`src/rtl/dram_pkg.sv`:
```
// Shared FSM state encoding and reset constants for the DRAM address demultiplexer.
// The CBR state exists only when DRAM_CBR_REFRESH_EN is defined.
package dram_pkg;

  typedef enum logic [1:0] {
    ST_IDLE = 2'd0,
    ST_ROW  = 2'd1,
    ST_COL  = 2'd2
`ifdef DRAM_CBR_REFRESH_EN
    , ST_CBR = 2'd3
`endif
  } state_t;

  localparam state_t STATE_RST  = ST_IDLE;
  localparam logic   STROBE_RST = 1'b1;
  localparam logic   FLAG_RST   = 1'b0;

endpackage

```
`src/rtl/sync_edge.sv`:
```
// Strobe synchronizer with fall/rise detection on the delayed level.
// Edges are masked until the chain has flushed after reset, so a strobe held low through reset is not an edge.
module sync_edge
  import dram_pkg::*;
#(
  parameter int STAGES = 2
) (
  input  logic clk,
  input  logic rst_n,
  input  logic d,
  output logic level,
  output logic fall,
  output logic rise
);

  localparam int CNT_W = $clog2(STAGES + 2);

  logic [STAGES-1:0] sync_q;
  logic              prev_q;
  logic [CNT_W-1:0]  arm_cnt;
  logic              armed;

  always_ff @(posedge clk or negedge rst_n) begin
    if (!rst_n) begin
      sync_q  <= {STAGES{STROBE_RST}};
      prev_q  <= STROBE_RST;
      arm_cnt <= CNT_W'(STAGES + 1);
    end else begin
      sync_q <= {sync_q[STAGES-2:0], d};
      prev_q <= sync_q[STAGES-1];
      if (arm_cnt != '0) arm_cnt <= arm_cnt - CNT_W'(1);
    end
  end

  assign level = sync_q[STAGES-1];
  assign armed = (arm_cnt == '0);
  assign fall  = armed & prev_q & ~level;
  assign rise  = armed & ~prev_q & level;

endmodule

```
`src/rtl/dram_addr_demux.sv`:
```
// Rebuilds a {row, column} address from a RAS/CAS multiplexed DRAM bus and flags refresh cycles.
// Optional CBR refresh detection is enabled by defining DRAM_CBR_REFRESH_EN.
module dram_addr_demux
  import dram_pkg::*;
#(
  parameter int ADDR_W      = 8,
  parameter int SYNC_STAGES = 2
) (
  input  logic                CLK,
  input  logic                RST_N,
  input  logic [ADDR_W-1:0]   MA,
  input  logic                RAS_N,
  input  logic                CAS_N,
  input  logic                WE_N,
  output logic [2*ADDR_W-1:0] ADDR,
  output logic                WR,
  output logic                VALID,
  output logic                RFSH,
  output logic                ACTIVE
);

  logic ras_level, ras_fall, ras_rise;
  logic cas_level, cas_fall, cas_rise;
  logic we_level, we_fall, we_rise;
  logic unused_edges;

  sync_edge #(.STAGES(SYNC_STAGES)) u_ras (
    .clk(CLK), .rst_n(RST_N), .d(RAS_N), .level(ras_level), .fall(ras_fall), .rise(ras_rise)
  );
  sync_edge #(.STAGES(SYNC_STAGES)) u_cas (
    .clk(CLK), .rst_n(RST_N), .d(CAS_N), .level(cas_level), .fall(cas_fall), .rise(cas_rise)
  );
  sync_edge #(.STAGES(SYNC_STAGES)) u_we (
    .clk(CLK), .rst_n(RST_N), .d(WE_N), .level(we_level), .fall(we_fall), .rise(we_rise)
  );

  assign unused_edges = &{1'b0, cas_rise, we_fall, we_rise};

  // MA follows the same depth as the strobes so the delayed edge sees the matching address.
  logic [ADDR_W-1:0] ma_sr [SYNC_STAGES];
  logic [ADDR_W-1:0] ma_d;

  always_ff @(posedge CLK or negedge RST_N) begin
    if (!RST_N) begin
      for (int i = 0; i < SYNC_STAGES; i++) ma_sr[i] <= '0;
    end else begin
      ma_sr[0] <= MA;
      for (int i = 1; i < SYNC_STAGES; i++) ma_sr[i] <= ma_sr[i-1];
    end
  end

  assign ma_d = ma_sr[SYNC_STAGES-1];

  state_t            state;
  logic [ADDR_W-1:0] row_q;

  // ADDR is only written on a column capture, so refresh cycles leave it untouched.
  always_ff @(posedge CLK or negedge RST_N) begin
    if (!RST_N) begin
      state  <= STATE_RST;
      row_q  <= '0;
      ADDR   <= '0;
      WR     <= FLAG_RST;
      VALID  <= FLAG_RST;
      RFSH   <= FLAG_RST;
      ACTIVE <= FLAG_RST;
    end else begin
      VALID <= 1'b0;
      RFSH  <= 1'b0;
      case (state)
        ST_IDLE: begin
`ifdef DRAM_CBR_REFRESH_EN
          if (cas_fall && (ras_level || ras_fall)) begin
            state <= ST_CBR;
            RFSH  <= ras_fall;
          end else if (ras_fall && cas_level) begin
            row_q  <= ma_d;
            state  <= ST_ROW;
            ACTIVE <= 1'b1;
          end
`else
          if (ras_fall && (cas_level || cas_fall)) begin
            row_q  <= ma_d;
            state  <= ST_ROW;
            ACTIVE <= 1'b1;
          end
`endif
        end
        ST_ROW: begin
          if (ras_rise) begin
            RFSH   <= 1'b1;
            state  <= ST_IDLE;
            ACTIVE <= 1'b0;
          end else if (cas_fall) begin
            ADDR  <= {row_q, ma_d};
            WR    <= ~we_level;
            VALID <= 1'b1;
            state <= ST_COL;
          end
        end
        ST_COL: begin
          if (ras_rise) begin
            state  <= ST_IDLE;
            ACTIVE <= 1'b0;
          end else if (cas_fall) begin
            ADDR  <= {row_q, ma_d};
            WR    <= ~we_level;
            VALID <= 1'b1;
          end
        end
`ifdef DRAM_CBR_REFRESH_EN
        ST_CBR: begin
          if (ras_fall) RFSH <= 1'b1;
          else if (ras_level && cas_level) state <= ST_IDLE;
        end
`endif
        default: begin
          state  <= ST_IDLE;
          ACTIVE <= 1'b0;
        end
      endcase
    end
  end

endmodule

```
`config.mk`:
```
export PLATFORM = asap7
export DESIGN_NAME = dram_addr_demux
export DESIGN_NICKNAME = d
export VERILOG_FILES = /design/src/rtl/dram_pkg.sv /design/src/rtl/sync_edge.sv /design/src/rtl/dram_addr_demux.sv
export SDC_FILE = /design/constraint.sdc
export NUM_CORES = 1
export LEC_CHECK = 0
export BUFFER_PORTS_ARGS = -buffer_cell BUFx2_ASAP7_75t_R
export CAP_MARGIN = 20
export CORE_UTILIZATION = 54
export CORNER = WC
export DETAILED_ROUTE_END_ITERATION = 10
export PLACE_DENSITY_LB_ADDON = 0.2
export SYNTH_ARGS = -nofsm -noshare
export SYNTH_HDL_FRONTEND = slang
export SYNTH_HIERARCHICAL = 1
export SYNTH_MINIMUM_KEEP_SIZE = 0
export SYNTH_SLANG_ARGS = --single-unit
export TNS_END_PERCENT = 50
```
`constraint.sdc`:
```
# times in ps, capacitances in fF
create_clock -name CLK -period 585 [get_ports CLK]
set_input_delay 117 -clock CLK [delete_from_list [all_inputs] [get_ports CLK]]
set_output_delay 117 -clock CLK [all_outputs]
set_load 0.5 [all_outputs]
```
Word-level counts from Yosys, hierarchy flattened
Cells that the tools add are included.
W data, S select, Z words.
{ "classes": {"div": 0, "n_shift": 0, "reduce_logical": 12, "mul": 0, "muxes": 13, "eq_ne": 6, "add_sub_neg": 2, "bitwise": 11, "magnitude_cmp": 0} }
{ "ops": {"columns": ["operator", "count"], "rows": [
  ["$mux W2", 4],
  ["$mux W1", 7],
  ["$and A1 B1 Y1", 6],
  ["$logic_not A2 Y1", 3],
  ["$pmux W2 S3", 1],
  ["$reduce_and A3 Y1", 2],
  ["$not A1 Y1", 5],
  ["$ne A2 B2 Y1 const B", 2],
  ["$reduce_and A2 Y1", 2],
  ["$reduce_bool A2 Y1", 2],
  ["$sub A2 B1 Y2 const B", 2],
  ["$ne A3 B3 Y1 const B", 1],
  ["$eq A2 B1 Y1 const B", 1],
  ["$eq A2 B2 Y1 const B", 1],
  ["$ne A2 B1 Y1 const B", 1],
  ["$pmux W1 S2", 1],
  ["$reduce_or A2 Y1", 1],
  ["$logic_and A1 B1 Y1", 1],
  ["$logic_or A1 B1 Y1", 1]
]} }
{ "word_totals": {"mem_count": 0, "word_cells": 60, "romBits": 0, "inputBits": 13, "regBits": 58, "latchBits": 0, "ramBits": 0, "output_inout_bits": 20} }

Longest topological paths before layout
Gate-level depths: netlist of the first run.
{ "depth": {"ltp_word": 7, "ltp_mapped": 6, "depth_no_buf": 5} }

Hierarchy
Netlist of the first run, hierarchy kept.
{ "modules_own_cells": {"columns": ["mod", "seq_area_each_um2", "area_each_um2", "cells_each", "instances"], "rows": [
  ["dram_addr_demux", 17.438, 26.579, 148, 1],
  ["sync_edge", 1.895, 2.566, 14, 3]
]} }

Least setup slack after synthesis of the first run
OpenSTA, ideal clock, no wires.
{ "synth_timing": {"path_type": "flip-flop to flip-flop", "start": "reg u_cas.sync_q[1]", "end": "reg state[0]", "stages_incl_launch_ff": 6, "setup_slack_ps": 235.3, "period_less_slack_ps": 349.7, "n_path_buf": 1, "arrival_time_ps": 311.4, "setup_time_ps": 38.2, "t_required_ps": 546.8, "path_cell_list": "DFFASRHQNx1 AND4x2 OA211x2 BUFx3 NAND2x2 NAND2x1"} }
{ "synth_between": {"elab_chain_cells": 6, "elab_cells_between_ends": 7, "classes_between": "eq/ne (2); bitwise (2); reduce/logical (3)"} }
{ "synth_lines": {"columns": ["item", "line", "text"], "rows": [
  ["from (decl)", "sync_edge.sv:18", "logic [STAGES-1:0] sync_q;"],
  ["from (signal assigned)", "sync_edge.sv:25", "sync_q <= {STAGES{STROBE_RST}};"],
  ["from (signal assigned)", "sync_edge.sv:29", "sync_q <= {sync_q[STAGES-2:0], d};"],
  ["$not A1 Y1 *", "sync_edge.sv:37", "assign fall = armed & prev_q & ~level;"],
  ["$and A1 B1 Y1 *", "sync_edge.sv:37", null],
  ["net cas_fall", "dram_addr_demux.sv:23", "logic cas_level, cas_fall, cas_rise;"],
  ["$logic_or A1 B1 Y1", "dram_addr_demux.sv:82", "if (ras_fall && (cas_level || cas_fall)) begin"],
  ["$logic_and A1 B1 Y1", "dram_addr_demux.sv:82", null],
  ["$ne A2 B2 Y1 (no line)", null, null],
  ["$reduce_and A3 Y1 (no line) *", null, null],
  ["to (signal assigned)", "dram_addr_demux.sv:84", "state <= ST_ROW;"],
  ["to (signal assigned)", "dram_addr_demux.sv:92", "state <= ST_IDLE;"],
  ["to (signal assigned)", "dram_addr_demux.sv:98", "state <= ST_COL;"],
  ["to (decl)", "dram_addr_demux.sv:54", "state_t state;"]
]} }
The timed path passes the listed nets; every way through them passes the cells marked *.
A chain may end at the register's enable or synchronous reset.

Worst setup path in the final report of the first run
Ends and elaborated chain as after synthesis.

==> results.txt, run 1 <==
The combinational share of power came out at 21.9%. The internal power contribution is 0.158 mW. The maximum fanout count along the critical path came out at 21. The first TritonRoute pass finished after 2 iterations. The worst path buffer plus inverter count is 0. The start point of the worst hold path is RAS_N. The worst pin sits at a relative slew slack of 33.1%. The root buffer cell chosen for the clock tree is BUFx2_ASAP7_75t_R. The terminus of the critical flop-to-flop path is state[0]$_DFFE_PN0P_. The count of vias placed by the detailed router is 1,747. The total overflow left after global routing is 0. The delay of the slowest critical-path stage came out at 114 ps. The total die area is 95.3 µm². The power density of the placed cells is 5710 nW/µm². The number of cells on the worst hold path is 1. The max-cap violation count came out at 0. The via density per instance is 5.29. The floorplan step set the die width to 9.76 µm. The data arrival at the endpoint of the critical path came out at 485 ps. The number of input and output port buffers inserted is 32. The initial core utilization is 55.7%. Grouping stages by cell kind, the critical path spends the most delay in simple AND/OR/NAND/NOR gates. The y dimension of the die came out at 9.76 µm.

The overall routed net length is 421 µm. The share of total power in sequential cells came out at 56.1%. The clock period could shrink to 431 ps.

The number of DRC violations after detailed-routing iteration 0 came out at 22. The area overhead of the layout relative to synthesis came out at 20.8%. The number of CTS-inserted buffers came out at 9. The clock network power share is 21.9%. Entering global routing, the biggest net connects 47 pins. The via count of the first global-routing pass is 1,778.

The worst hold endpoint is u_ras/sync_q[0]$_DFF_PN1_. The data required time of the critical path came out at 639 ps. Walking the worst path, the cells encountered are AND4x2 -> OA211x2 -> NAND2x2 -> NAND2x1. The cts-stage hold buffer count is 0. STA classifies the critical path startpoint as a flop. The worst-case IR drop observed on VDD is 0.00134 V. The net switching fraction of the power is 29.6%.

The antenna violation net count after detailed routing is 0. For the pin with the worst max-slew slack, the measured transition is 214 ps. The deepest level of the CTS H-tree is 3.

After floorplanning, the core was divided into 28 placement rows. The placeable core region is 58.4 µm². The analysis attributes to cell leakage a power of 300 nW. The first global-routing pass estimated 764 µm of wire.

After technology mapping, the gate count stands at 180. The total count of max-transition violations in the final report is 0. The ratio of final minimum period to clock period came out at 73.7%. By startpoint and endpoint, the worst setup path is classified as flop to flop.

In this run the cell area of the synthesized design comes to 32.5 µm². The worst register-to-register path has a depth of 4. The slowest stage cell on the critical path is AND4x2_ASAP7_75t_R. The antenna diode count is 0. After clock tree synthesis, the repair step resized 0 gates.

The flow ran to the end, and the final reports show no timing, DRC or antenna violations. In the routed design, unresolved DRC markers number 0. The worst reg2reg path startpoint is u_cas/sync_q[1]$_DFF_PN1_. The minimum setup slack among reg-to-reg paths came out at 154 ps.

The worst hold path class is input pin to flop. In the final timing run, aggregate negative setup slack is 0 ps. The Yosys step of the flow raised 35 warnings. The number of hold violations in the final report came out at 0. The number of setup violations in the final report came out at 0. The number of setup buffers added after CTS is 0. The clock transition time at the flip-flop clock pins of the worst setup and hold paths came out at 39 ps.

The clock skew is 7.55 ps. Summed over all nets, the switching power comes to 0.0665 mW. The number of ports placed on the die boundary is 33.

STA classifies the critical path endpoint as a flop. The TritonCTS clock tree is done. The routed wire length per instance came out at 1.28 µm. The core utilization of the finished layout came out at 67.3%. The global placement routability congestion is 0.528. Counting every sink on the clock net gives 58. Setup repair after global routing left no endpoint under its margin.

The overall track demand over capacity in global routing is 6.31%. The net total in the final layout came out at 284. The post-route netlist has 23.4% of its cells at a drive strength greater than 1. The most critical setup path has its startpoint at u_cas/sync_q[1]$_DFF_PN1_. The synthesized area divided by synthesized cell count is 0.181 µm². The placed wire-length estimate came out at 319 µm. Clock latency on the worst-skew pair, taken at its later pin, is 88 ps. The clock passes through at most 2 buffers. Derived from the worst setup path, the maximum achievable clock frequency is 2.32 GHz.
## metal layers
layer,vias up,routed length [µm],GRT usage (%),share of wire [%]
M5,0,16,3.34,3.8
M2,958,153,12.4,36
M1,694,-,-,-
M6,0,0,0,0
M4,20,33,2.57,7.8
M3,75,218,12.8,52
M7,-,0,0,0
## how the worst max path moves through the flow
stage	depth (start not counted)	endpoint
finish	4	state[0]$_DFFE_PN0P_
global route	4	state[0]$_DFFE_PN0P_
CTS	4	state[0]$_DFFE_PN0P_
detailed placement	4	state[0]$_DFFE_PN0P_
global placement	4	state[0]$_DFFE_PN0P_
floorplan	5	state[0]$_DFFE_PN0P_
## stage by stage
step | power, mW | cell area, µm² | cells | hold slack [ps] | setup WS, ps
2_1_floorplan | 0.157 | 34.9 | 234 | 67.2 | 235
3_3_place_gp | 0.177 | 38.2 | 316 | 67.2 | 171
3_5_place_dp | 0.179 | 38.2 | 316 | 67.7 | 158
4_1_cts | 0.227 | 39.3 | 330 | 22.2 | 154
5_1_grt | 0.234 | 39.3 | 330 | 15.3 | 141
6_report | 0.224 | 39.3 | 330 | 24.6 | 154
## flip-flops by register name, indices dropped and copies added (netlist names)
register,count
ACTIVE,1
ADDR,16
RFSH,1
VALID,1
WR,1
ma_d,8
ma_sr,8
row_q,8
state,2
u_cas/arm_cnt,2
u_cas/prev_q,1
u_cas/sync_q,2
u_ras/arm_cnt,2
u_ras/prev_q,1
u_ras/sync_q,2
u_we/sync_q,2
## power groups by stage
stage	registers (mW)	logic, mW	clock network, mW
after floorplan	0.126	0.0316	0
after global placement	0.128	0.0493	0
after detailed placement	0.129	0.0501	0
after CTS	0.126	0.0502	0.0500
after global routing	0.128	0.0536	0.0529
final	0.126	0.0492	0.0492
## placed cells by master (no fill, tap or decap)
cell,count
INVx2_ASAP7_75t_R,1
OR4x1_ASAP7_75t_R,1
TIEHIx1_ASAP7_75t_R,58
NAND3x2_ASAP7_75t_R,1
NAND2x1_ASAP7_75t_R,1
BUFx8_ASAP7_75t_R,1
AND4x2_ASAP7_75t_R,3
MAJx2_ASAP7_75t_R,1
AND2x2_ASAP7_75t_R,3
INVx3_ASAP7_75t_R,1
DFFASRHQNx1_ASAP7_75t_R,58
AND4x1_ASAP7_75t_R,17
BUFx3_ASAP7_75t_R,1
OA21x2_ASAP7_75t_R,1
NAND2x2_ASAP7_75t_R,1
XOR2x2_ASAP7_75t_R,1
INVx4_ASAP7_75t_R,3
OA211x2_ASAP7_75t_R,1
NOR2x1_ASAP7_75t_R,2
INVx1_ASAP7_75t_R,37
AND3x1_ASAP7_75t_R,10
BUFx2_ASAP7_75t_R,45
AOI21x1_ASAP7_75t_R,26
## cell type report
type	instances	area, µm²
sequential	58	22.0
fill	328	19.1
multi-input combinational	69	7.57
tie	58	2.54
timing repair buffer	33	2.42
inverter	42	2.01
tap	56	1.63
clock buffer	14	1.12
No activity file was read; power rests on OpenSTA's default activity.
==> inputs of run 2 (changes only) <==
Clock period 585 ps to 410 ps, I/O delays scaled along.
==> run 2 against run 1 <==
  * Register-to-register slack got worse by 120 ps
  * Combinational power rose by 50%
  * Global-route usage grew 0.38 points
==> results.txt, run 2 (synthesis gave the netlist of run 1 again) <==
The critical path is of the flop to flop type. The number of ports placed on the die boundary is 33 (unchanged). The maximum fanout count along the critical path came out at 19 (-9.5%). The count of vias placed by the detailed router is 1,853 (+6.1%). Setup repair after global routing left no endpoint under its margin. The worst hold path begins at MA[3]. The power density of the placed cells is 8350 nW/µm² (+46%). The smallest setup slack after layout is 30.6 ps (-123 ps).

The remaining global-route overflow is 0 (unchanged). The slowest stage cell on the critical path is DFFASRHQNx1_ASAP7_75t_R. The global placement routability congestion came to 0.510 (-3.4%). The run finished with clean final reports. The delay of the slowest critical-path stage is 117 ps (+2 ps). The number of input and output port buffers inserted came to 32 (unchanged). The share of total power in sequential cells was 52.7% (-3.4 points).

The post-detailed-placement cell area is 38.4 µm² (+0.53%). The pin count of the biggest net entering global routing came out at 43 (-8.5%). The count of standard-cell rows came out at 28 (unchanged). The max-cap violation count came to 0 (unchanged).

The count of unresolved DRC violations after routing was 0 (unchanged). The slew at the pin closest to its max-slew limit is 204 ps (-10.3 ps). The worst reg2reg path startpoint is u_ras/sync_q[1]$_DFF_PN1_. The clock network power share is 25.6% (+3.7 points). The element type at the critical path end is a flop. The top cell types in the final layout, fill and taps aside, are DFFASRHQNx1_ASAP7_75t_R, TIEHIx1_ASAP7_75t_R, BUFx2_ASAP7_75t_R. The register with the most flip-flops in the final layout is ADDR. The number of cells on the worst hold path came out at 2 (+1). The wire length of the first global-routing pass came to 805 µm (+5.4%). The minimum setup slack among reg-to-reg paths came out at 31 ps (-123 ps). The nature of the critical path startpoint is a flop. The data arrival at the endpoint of the critical path was 458 ps (-27 ps). The final sum of negative setup slack was 0 ps (unchanged). The net total in the final layout was 297 (+4.6%). The number of hold violations in the final report came out at 0 (unchanged). In this design, the largest share of critical-path delay is due to simple AND/OR/NAND/NOR gates. The buffers inserted during post-CTS setup optimization came out at 0 (unchanged). The worst slack after detailed placement is 39.9 ps (-118 ps).

TritonCTS built the clock tree. The first-pass detailed-route iteration total was 3 (+1). The ratio of final minimum period to clock period is 92.5% (+19 points). The number of flip-flops under the largest register name came out at 16 (unchanged). The total die area came out at 95.3 µm² (unchanged). The antenna diode count came out at 0 (unchanged). The total count of max-transition violations in the final report came to 0 (unchanged).

The overall track demand over capacity in global routing is 6.69% (+0.38 points). Traced cell by cell, the critical path runs through INVx4 -> AND4x2 -> INVx3 -> NAND3x2 -> AOI21x1. The width of the die came out at 9.76 µm (unchanged). The core utilization of the finished layout is 69.6% (+2.3 points).

The number of CTS-inserted buffers was 9 (unchanged). The initial core utilization came out at 55.7% (unchanged). The clock skew came out at 7.85 ps (+0.296 ps). The buffer levels on the longest clock path is 2 (unchanged). The y dimension of the die came out at 9.76 µm (unchanged). The maximum operating frequency came out at 2.64 GHz (+14%). The path with the worst hold slack has its endpoint at ma_sr[11]$_DFF_PN0_. The cts-stage hold buffer count came out at 11 (+11). The cell leakage power is 323 nW (+7.5%).

The net switching fraction of the power is 29.4% (-0.29 points). The maximum vdd drop came out at 0.00175 V (+30%). The tightest min-delay check is of the input pin to flop type. The placeable core region is 58.4 µm² (unchanged). The area of all placed cells without fillers came out at 40.6 µm² (+3.4%). The deepest level of the CTS H-tree is 3 (unchanged). The library cell used as clock root buffer is BUFx2_ASAP7_75t_R.

The number of clock sinks seen by CTS came to 58 (unchanged). The worst slew margin relative to its limit came out at 36.3% (+3.2 points). The worst register-to-register path ends at WR$_DFFE_PN0P_. The area used by multi-input combinational logic came out at 7.57 µm² (unchanged).

The worst path buffer plus inverter count is 2 (+2). The total power of the final layout came out at 0.339 mW (+51%). The via count of the first global-routing pass came out at 1,820 (+2.4%).

The internal power contribution is 0.239 mW (+52%). The insertion delay to the later sink of the worst-skew pair came out at 88 ps (about the same). The flip-flop and latch area is 22.0 µm² (unchanged). The routed wire length per instance is 1.36 µm (+6.6%). The number of setup violations in the final report came out at 0 (unchanged). The switching power summed over all nets is 0.0996 mW (+50%). The via density per instance was 5.39 (+1.8%).

The combinational share of power is 21.7% (-0.2 points). The data required time of the critical path is 489 ps (-150 ps). The antenna violation net count after detailed routing is 0 (unchanged).

The number of cells on the worst reg-to-reg path came out at 5 (+1). The number of DRC violations after detailed-routing iteration 0 was 22 (unchanged). The placed wire-length estimate was 333 µm (+4.3%). The overall routed net length is 468 µm (+11%). The total of cells resized after clock tree synthesis is 0 (unchanged). The count of filler cells inserted in the layout is 334 (+1.8%). The clock transition time at the flip-flop clock pins of the worst setup and hold paths is 43 ps (+4 ps). The fraction of final layout cells with drive strength greater than 1 is 27.1% (+3.7 points).

The area overhead of the layout relative to synthesis is 24.9%. The post-layout minimum cycle time was 379 ps (-51.6 ps).
run 2: changes by cell type in the layout (fill, tap and decap cells not counted):
cell                previous run  this run
BUFx3_ASAP7_75t_R              1         2
BUFx5_ASAP7_75t_R              0         1
INVx3_ASAP7_75t_R              1         2
BUFx2_ASAP7_75t_R             45        54
BUFx10_ASAP7_75t_R             0         2
run 2: through the flow:
step                      hold slack (ps)  cells
final                                13.0    344
after global routing                 4.41    344
after CTS                            10.5    344
after detailed placement             68.5    318
after global placement               67.2    318
after floorplan                      39.2    234
run 2: power groups by stage:
| stage | Combinational (mW) | Sequential, mW | Clock, mW |
|---|---|---|---|
| after CTS | 0.0749 | 0.179 | 0.0875 |
| after floorplan | 0.0451 | 0.179 | 0 |
| after global placement | 0.0722 | 0.182 | 0 |
| final | 0.0737 | 0.179 | 0.0868 |
| after detailed placement | 0.0734 | 0.183 | 0 |
| after global routing | 0.0795 | 0.181 | 0.0917 |
run 2: worst register-to-register path: cells and delay by family, from the launching register on:
| kind | cells | stage delay [ps] |
|---|---|---|
| flops | 1 | 117 |
| simple gates | 2 | 159 |
| buf+inv | 2 | 59 |
| compound gates | 1 | 36 |
run 2: how the worst max path moves through the flow:
| stage | startpoint | end | slack (ps) | cells after the start |
|---|---|---|---|---|
| floorplan | u_cas/sync_q[1]$_DFF_PN1_ | state[0]$_DFFE_PN0P_ | 60 | 5 |
| global placement | u_ras/sync_q[1]$_DFF_PN1_ | ADDR[2]$_DFFE_PN0P_ | 46 | 5 |
| detailed placement | u_ras/sync_q[1]$_DFF_PN1_ | WR$_DFFE_PN0P_ | 40 | 5 |
| CTS | u_ras/sync_q[1]$_DFF_PN1_ | WR$_DFFE_PN0P_ | 34 | 5 |
| global route | u_ras/sync_q[1]$_DFF_PN1_ | ADDR[4]$_DFFE_PN0P_ | 17 | 5 |
| finish | u_ras/sync_q[1]$_DFF_PN1_ | WR$_DFFE_PN0P_ | 31 | 5 |
run 2: per-layer routing:
layer	GRT usage, %	share of wire, %	wire, µm	vias to the layer above
M7	0	0	0	-
M6	0	0	0	0
M5	3.34	3.2	15	0
M4	2.61	10	47	18
M3	13.3	52	243	107
M2	13.7	34	161	1006
M1	-	-	-	722
run 2: final cells by class:
type	instances	area share (%)
well taps	56	4.02
clock buffers	14	3.41
clock inverters	1	0.179
tie cells	58	6.25
repair buffers	46	8.44
flip-flops and latches	58	54.1
multi-input cells	69	18.6
inverters	42	4.95
==> inputs of run 3 (changes only) <==
Settings changed: SYNTH_HIERARCHICAL 1 to unset, SYNTH_MINIMUM_KEEP_SIZE 0 to unset.
==> run 3 against run 2 <==
  * Synthesized area down 0.81%
  * Critical endpoint is now row_q[2]$_DFFE_PN0P_
  * Largest cell class unchanged
  * Power up 18%
  * Sequential power up 7%
  * Critical path type unchanged
  * Register-to-register slack worse by 6 ps
  * Core utilization up 1.3 points
==> results.txt, run 3 <==
The cell leakage power came out at 339 nW (+5.2%). The wire length of the first global-routing pass was 739 µm (-8.2%). The internal power contribution is 0.283 mW (+18%).

The placed wire-length estimate came to 320 µm (-3.7%). The worst register-to-register path ends at row_q[2]$_DFFE_PN0P_. The maximum operating frequency came out at 2.59 GHz (-1.6%). The final non-filler cell total is 349 (+1.5%). The clock transition time at the flip-flop clock pins of the worst setup and hold paths is 44 ps (about the same). The delay of the slowest critical-path stage came to 114 ps (-2 ps). The width of the die came out at 9.73 µm (-0.33%). The worst register-to-register path begins at state[0]$_DFFE_PN0P_. The post-layout minimum cycle time is 386 ps (+6.32 ps). The max-cap violation count is 0 (unchanged). The number of hold violations in the final report is 0 (unchanged). The total count of max-transition violations in the final report came out at 0 (unchanged). The overall track demand over capacity in global routing came out at 6.27% (-0.42 points). The combinational share of power is 27.8% (+6.1 points). The combined area of all synthesized cells is 32.3 µm² (-0.81%). The worst hold endpoint is ma_sr[9]$_DFF_PN0_. The clock skew came to 7.12 ps (-0.724 ps). Setup repair after global routing left no endpoint under its margin.

The routed length on M2 is 168 µm (+4.3%). From synthesis to final layout, the design area changed by 27.3%. The worst slew margin relative to its limit came out at 23.3% (-13 points). The routed wire length per instance is 1.23 µm (-9.4%). The placeable core region came out at 58.0 µm² (-0.70%). In this run the most critical hold path is launched from MA[1]. The share of synthesized flip-flops with an asynchronous set or reset came out at 100%. The clock network power share is 24.7% (-0.9 points). The initial core utilization came to 55.7% (-0.060 points). The count of vias placed by the detailed router came out at 1,816 (-2.0%). The synthesized design devotes to its leading area cell type 68.1% of total area. The net switching fraction of the power is 29.4% (+0.048 points). The class of the most critical setup path is flop to flop. The number of setup violations in the final report is 0 (unchanged). By instance count, the leading cell after synthesis is DFFASRHQNx1_ASAP7_75t_R. Summed over all instances, the cell type with the most area after synthesis is DFFASRHQNx1_ASAP7_75t_R. Counting instances in the post-synthesis netlist gives the leading cell types as DFFASRHQNx1_ASAP7_75t_R, INVx1_ASAP7_75t_R, AOI21x1_ASAP7_75t_R. The number of ports placed on the die boundary came out at 33 (unchanged). The minimum setup slack among reg-to-reg paths came out at 24 ps (-6 ps). The antenna diode count came to 0 (unchanged).

Walking the worst path, the cells encountered are INVx1 -> OR5x1 -> NOR2x2 -> BUFx2 -> AOI21x1. The number of cells on the worst hold path came to 2 (unchanged). The fraction of final layout cells with drive strength greater than 1 came out at 29.7% (+2.6 points).

The via density per instance is 5.20 (-3.4%). The total of cells resized after clock tree synthesis is 0 (unchanged). The post-placement cell count is 322 (+1.3%). The via count of the first global-routing pass came out at 1,705 (-6.3%). The flow ran to the end, and the final reports show no timing, DRC or antenna violations.

The dominant synthesized flop cell is DFFASRHQNx1_ASAP7_75t_R. The share of total power in sequential cells is 47.6% (-5.1 points). The buffer levels on the longest clock path came out at 2 (unchanged). The count of unresolved DRC violations after routing is 0 (unchanged). The switching power summed over all nets came to 0.118 mW (+19%). The number of CTS-inserted buffers is 9 (unchanged). The global placement routability congestion is 0.513 (+0.47%). The path class of the tightest hold or removal check is input pin to flop. The TritonCTS clock tree is done.

The ratio of final minimum period to clock period was 94.1% (+1.5 points). The count of synthesis-stage warnings from yosys is 1 (-97%). The distinct cell type count of the synthesized netlist is 23.

The largest register by flop count is ADDR. The overall routed net length came out at 430 µm (-8.1%). The total length of routed M3 wires is 205 µm (-16%). The power density of the placed cells came to 9780 nW/µm² (+17%). In this run, synthesis produced a sequential element count of 58.

The antenna violation net count after detailed routing came to 0 (unchanged). The insertion delay to the later sink of the worst-skew pair came out at 89 ps (about the same). In this run the clock root is driven by a BUFx2_ASAP7_75t_R.

The synthesized instance count was 177 (-1.7%). The cts-stage hold buffer count is 11 (unchanged). The count of standard-cell rows is 28 (unchanged). The final sum of negative setup slack came out at 0 ps (unchanged). By area the synthesized netlist is led by DFFASRHQNx1_ASAP7_75t_R, AOI21x1_ASAP7_75t_R, INVx1_ASAP7_75t_R. The data arrival at the endpoint of the critical path came out at 446 ps (-12 ps). The number of input and output port buffers inserted is 32 (unchanged). The number of flip-flops under the largest register name is 16 (unchanged).

The maximum fanout count along the critical path is 10 (-9). The y dimension of the die is 9.73 µm (-0.33%). The pin count of the biggest net entering global routing is 51 (+19%). The share of synthesized area occupied by flip-flops and latches came out at 68.1%. The maximum vdd drop is 0.00276 V (+58%). On the critical path, the stage with the largest delay is an instance of DFFASRHQNx1_ASAP7_75t_R. The M4 wire length came to 34 µm (-28%). The net total in the final layout was 301 (+1.3%). The number of clock sinks seen by CTS is 58 (unchanged). The deepest level of the CTS H-tree is 3 (unchanged). The worst setup path is captured at a flop. The data required time of the critical path was 471 ps (-18 ps). The first-pass detailed-route iteration total is 3 (unchanged). The synthesized area divided by synthesized cell count is 0.182 µm² (+0.88%). The total die area is 94.7 µm² (-0.65%). In the layout the commonest cells are DFFASRHQNx1_ASAP7_75t_R, TIEHIx1_ASAP7_75t_R, BUFx2_ASAP7_75t_R.

The number of cells on the worst reg-to-reg path came out at 5 (unchanged). The buffers inserted during post-CTS setup optimization came out at 0 (unchanged). The number of DRC violations after detailed-routing iteration 0 is 26 (+18%). The total power of the final layout came out at 0.402 mW (+18%).

The remaining global-route overflow came out at 0 (unchanged). STA classifies the critical path startpoint as a flop. The slew at the pin closest to its max-slew limit is 245 ps (+41.6 ps).
## run 3: cell types whose count changed in the layout (fill, tap and decap cells not counted), sizes merged, moves of 2 or more
cell / delta
AND4: -18
OA21: +11
AND3: +7
BUF: +6
INV: -3
AO21: +2
AOI21: -2
NAND2: +2
## run 3: power groups by stage
| stage | sequential (mW) | clock [mW] | combinational [mW] |
|---|---|---|---|
| floorplan | 0.191 | 0 | 0.0831 |
| global placement | 0.195 | 0 | 0.110 |
| detailed placement | 0.195 | 0 | 0.112 |
| CTS | 0.192 | 0.100 | 0.113 |
| global route | 0.194 | 0.105 | 0.119 |
| finish | 0.191 | 0.0990 | 0.112 |
## run 3: layout make-up
| cell class | count | area (µm²) |
|---|---|---|
| Timing Repair Buffer | 50 | 3.82 |
| Sequential cell | 58 | 22.0 |
| Tap cell | 56 | 1.63 |
| Inverter | 40 | 1.78 |
| Tie cell | 58 | 2.54 |
| Multi-Input combinational cell | 71 | 7.58 |
| Fill cell | 311 | 16.9 |
| Clock buffer | 16 | 1.74 |
## run 3: cells by family (layout without fill, tap and decap cells)
logic type / Yosys count / count (layout) / synth area share (%)
compound gates: 40 / 40 / 14.1
simple gates: 30 / 30 / 8.90
flops: 58 / 58 / 68.1
xor+xnor: 1 / 1 / 0.542
buf+inv: 47 / 106 / 8.22
other cells: 1 / 58 / 0.136
## run 3: critical path: cells and delay by family, from the launching register on
| family | cells | cell delay [ps] |
|---|---|---|
| buf+inv | 2 | 91 |
| simple gates | 2 | 129 |
| compound gates | 1 | 23 |
| flops | 1 | 114 |
## run 3: metrics by stage
step                      hold WS (ps)  instance area [µm²]  util [%]  setup slack [ps]
after global placement            67.5                 38.5      66.5              37.3
final                             11.1                 41.1      70.9              24.3
after global routing              1.61                 41.1      70.9              7.03
after CTS                         7.99                 41.1      70.9              21.7
after detailed placement          67.7                 38.5      66.5              27.0
after floorplan                   39.2                 34.8         -              51.2
## run 3: metal layers
metal  share of wire [%]  track usage [%]  vias to the layer above
M6                     0                0                        0
M3                    48             11.2                       88
M4                   7.9             2.70                       26
M5                   4.9             3.96                        0
M1                     -                -                      714
M2                    39             13.4                      988
M7                     0                0                        -
## run 3: how the worst max path moves through the flow
stage                          from                    to  slack, ps
2_1_floorplan  state[1]$_DFFE_PN0P_   ADDR[1]$_DFFE_PN0P_         51
3_3_place_gp   state[0]$_DFFE_PN0P_  row_q[3]$_DFFE_PN0P_         37
3_5_place_dp   state[0]$_DFFE_PN0P_  row_q[2]$_DFFE_PN0P_         27
4_1_cts        state[0]$_DFFE_PN0P_  row_q[7]$_DFFE_PN0P_         22
5_1_grt        state[0]$_DFFE_PN0P_  row_q[7]$_DFFE_PN0P_          7
6_report       state[0]$_DFFE_PN0P_  row_q[2]$_DFFE_PN0P_         24
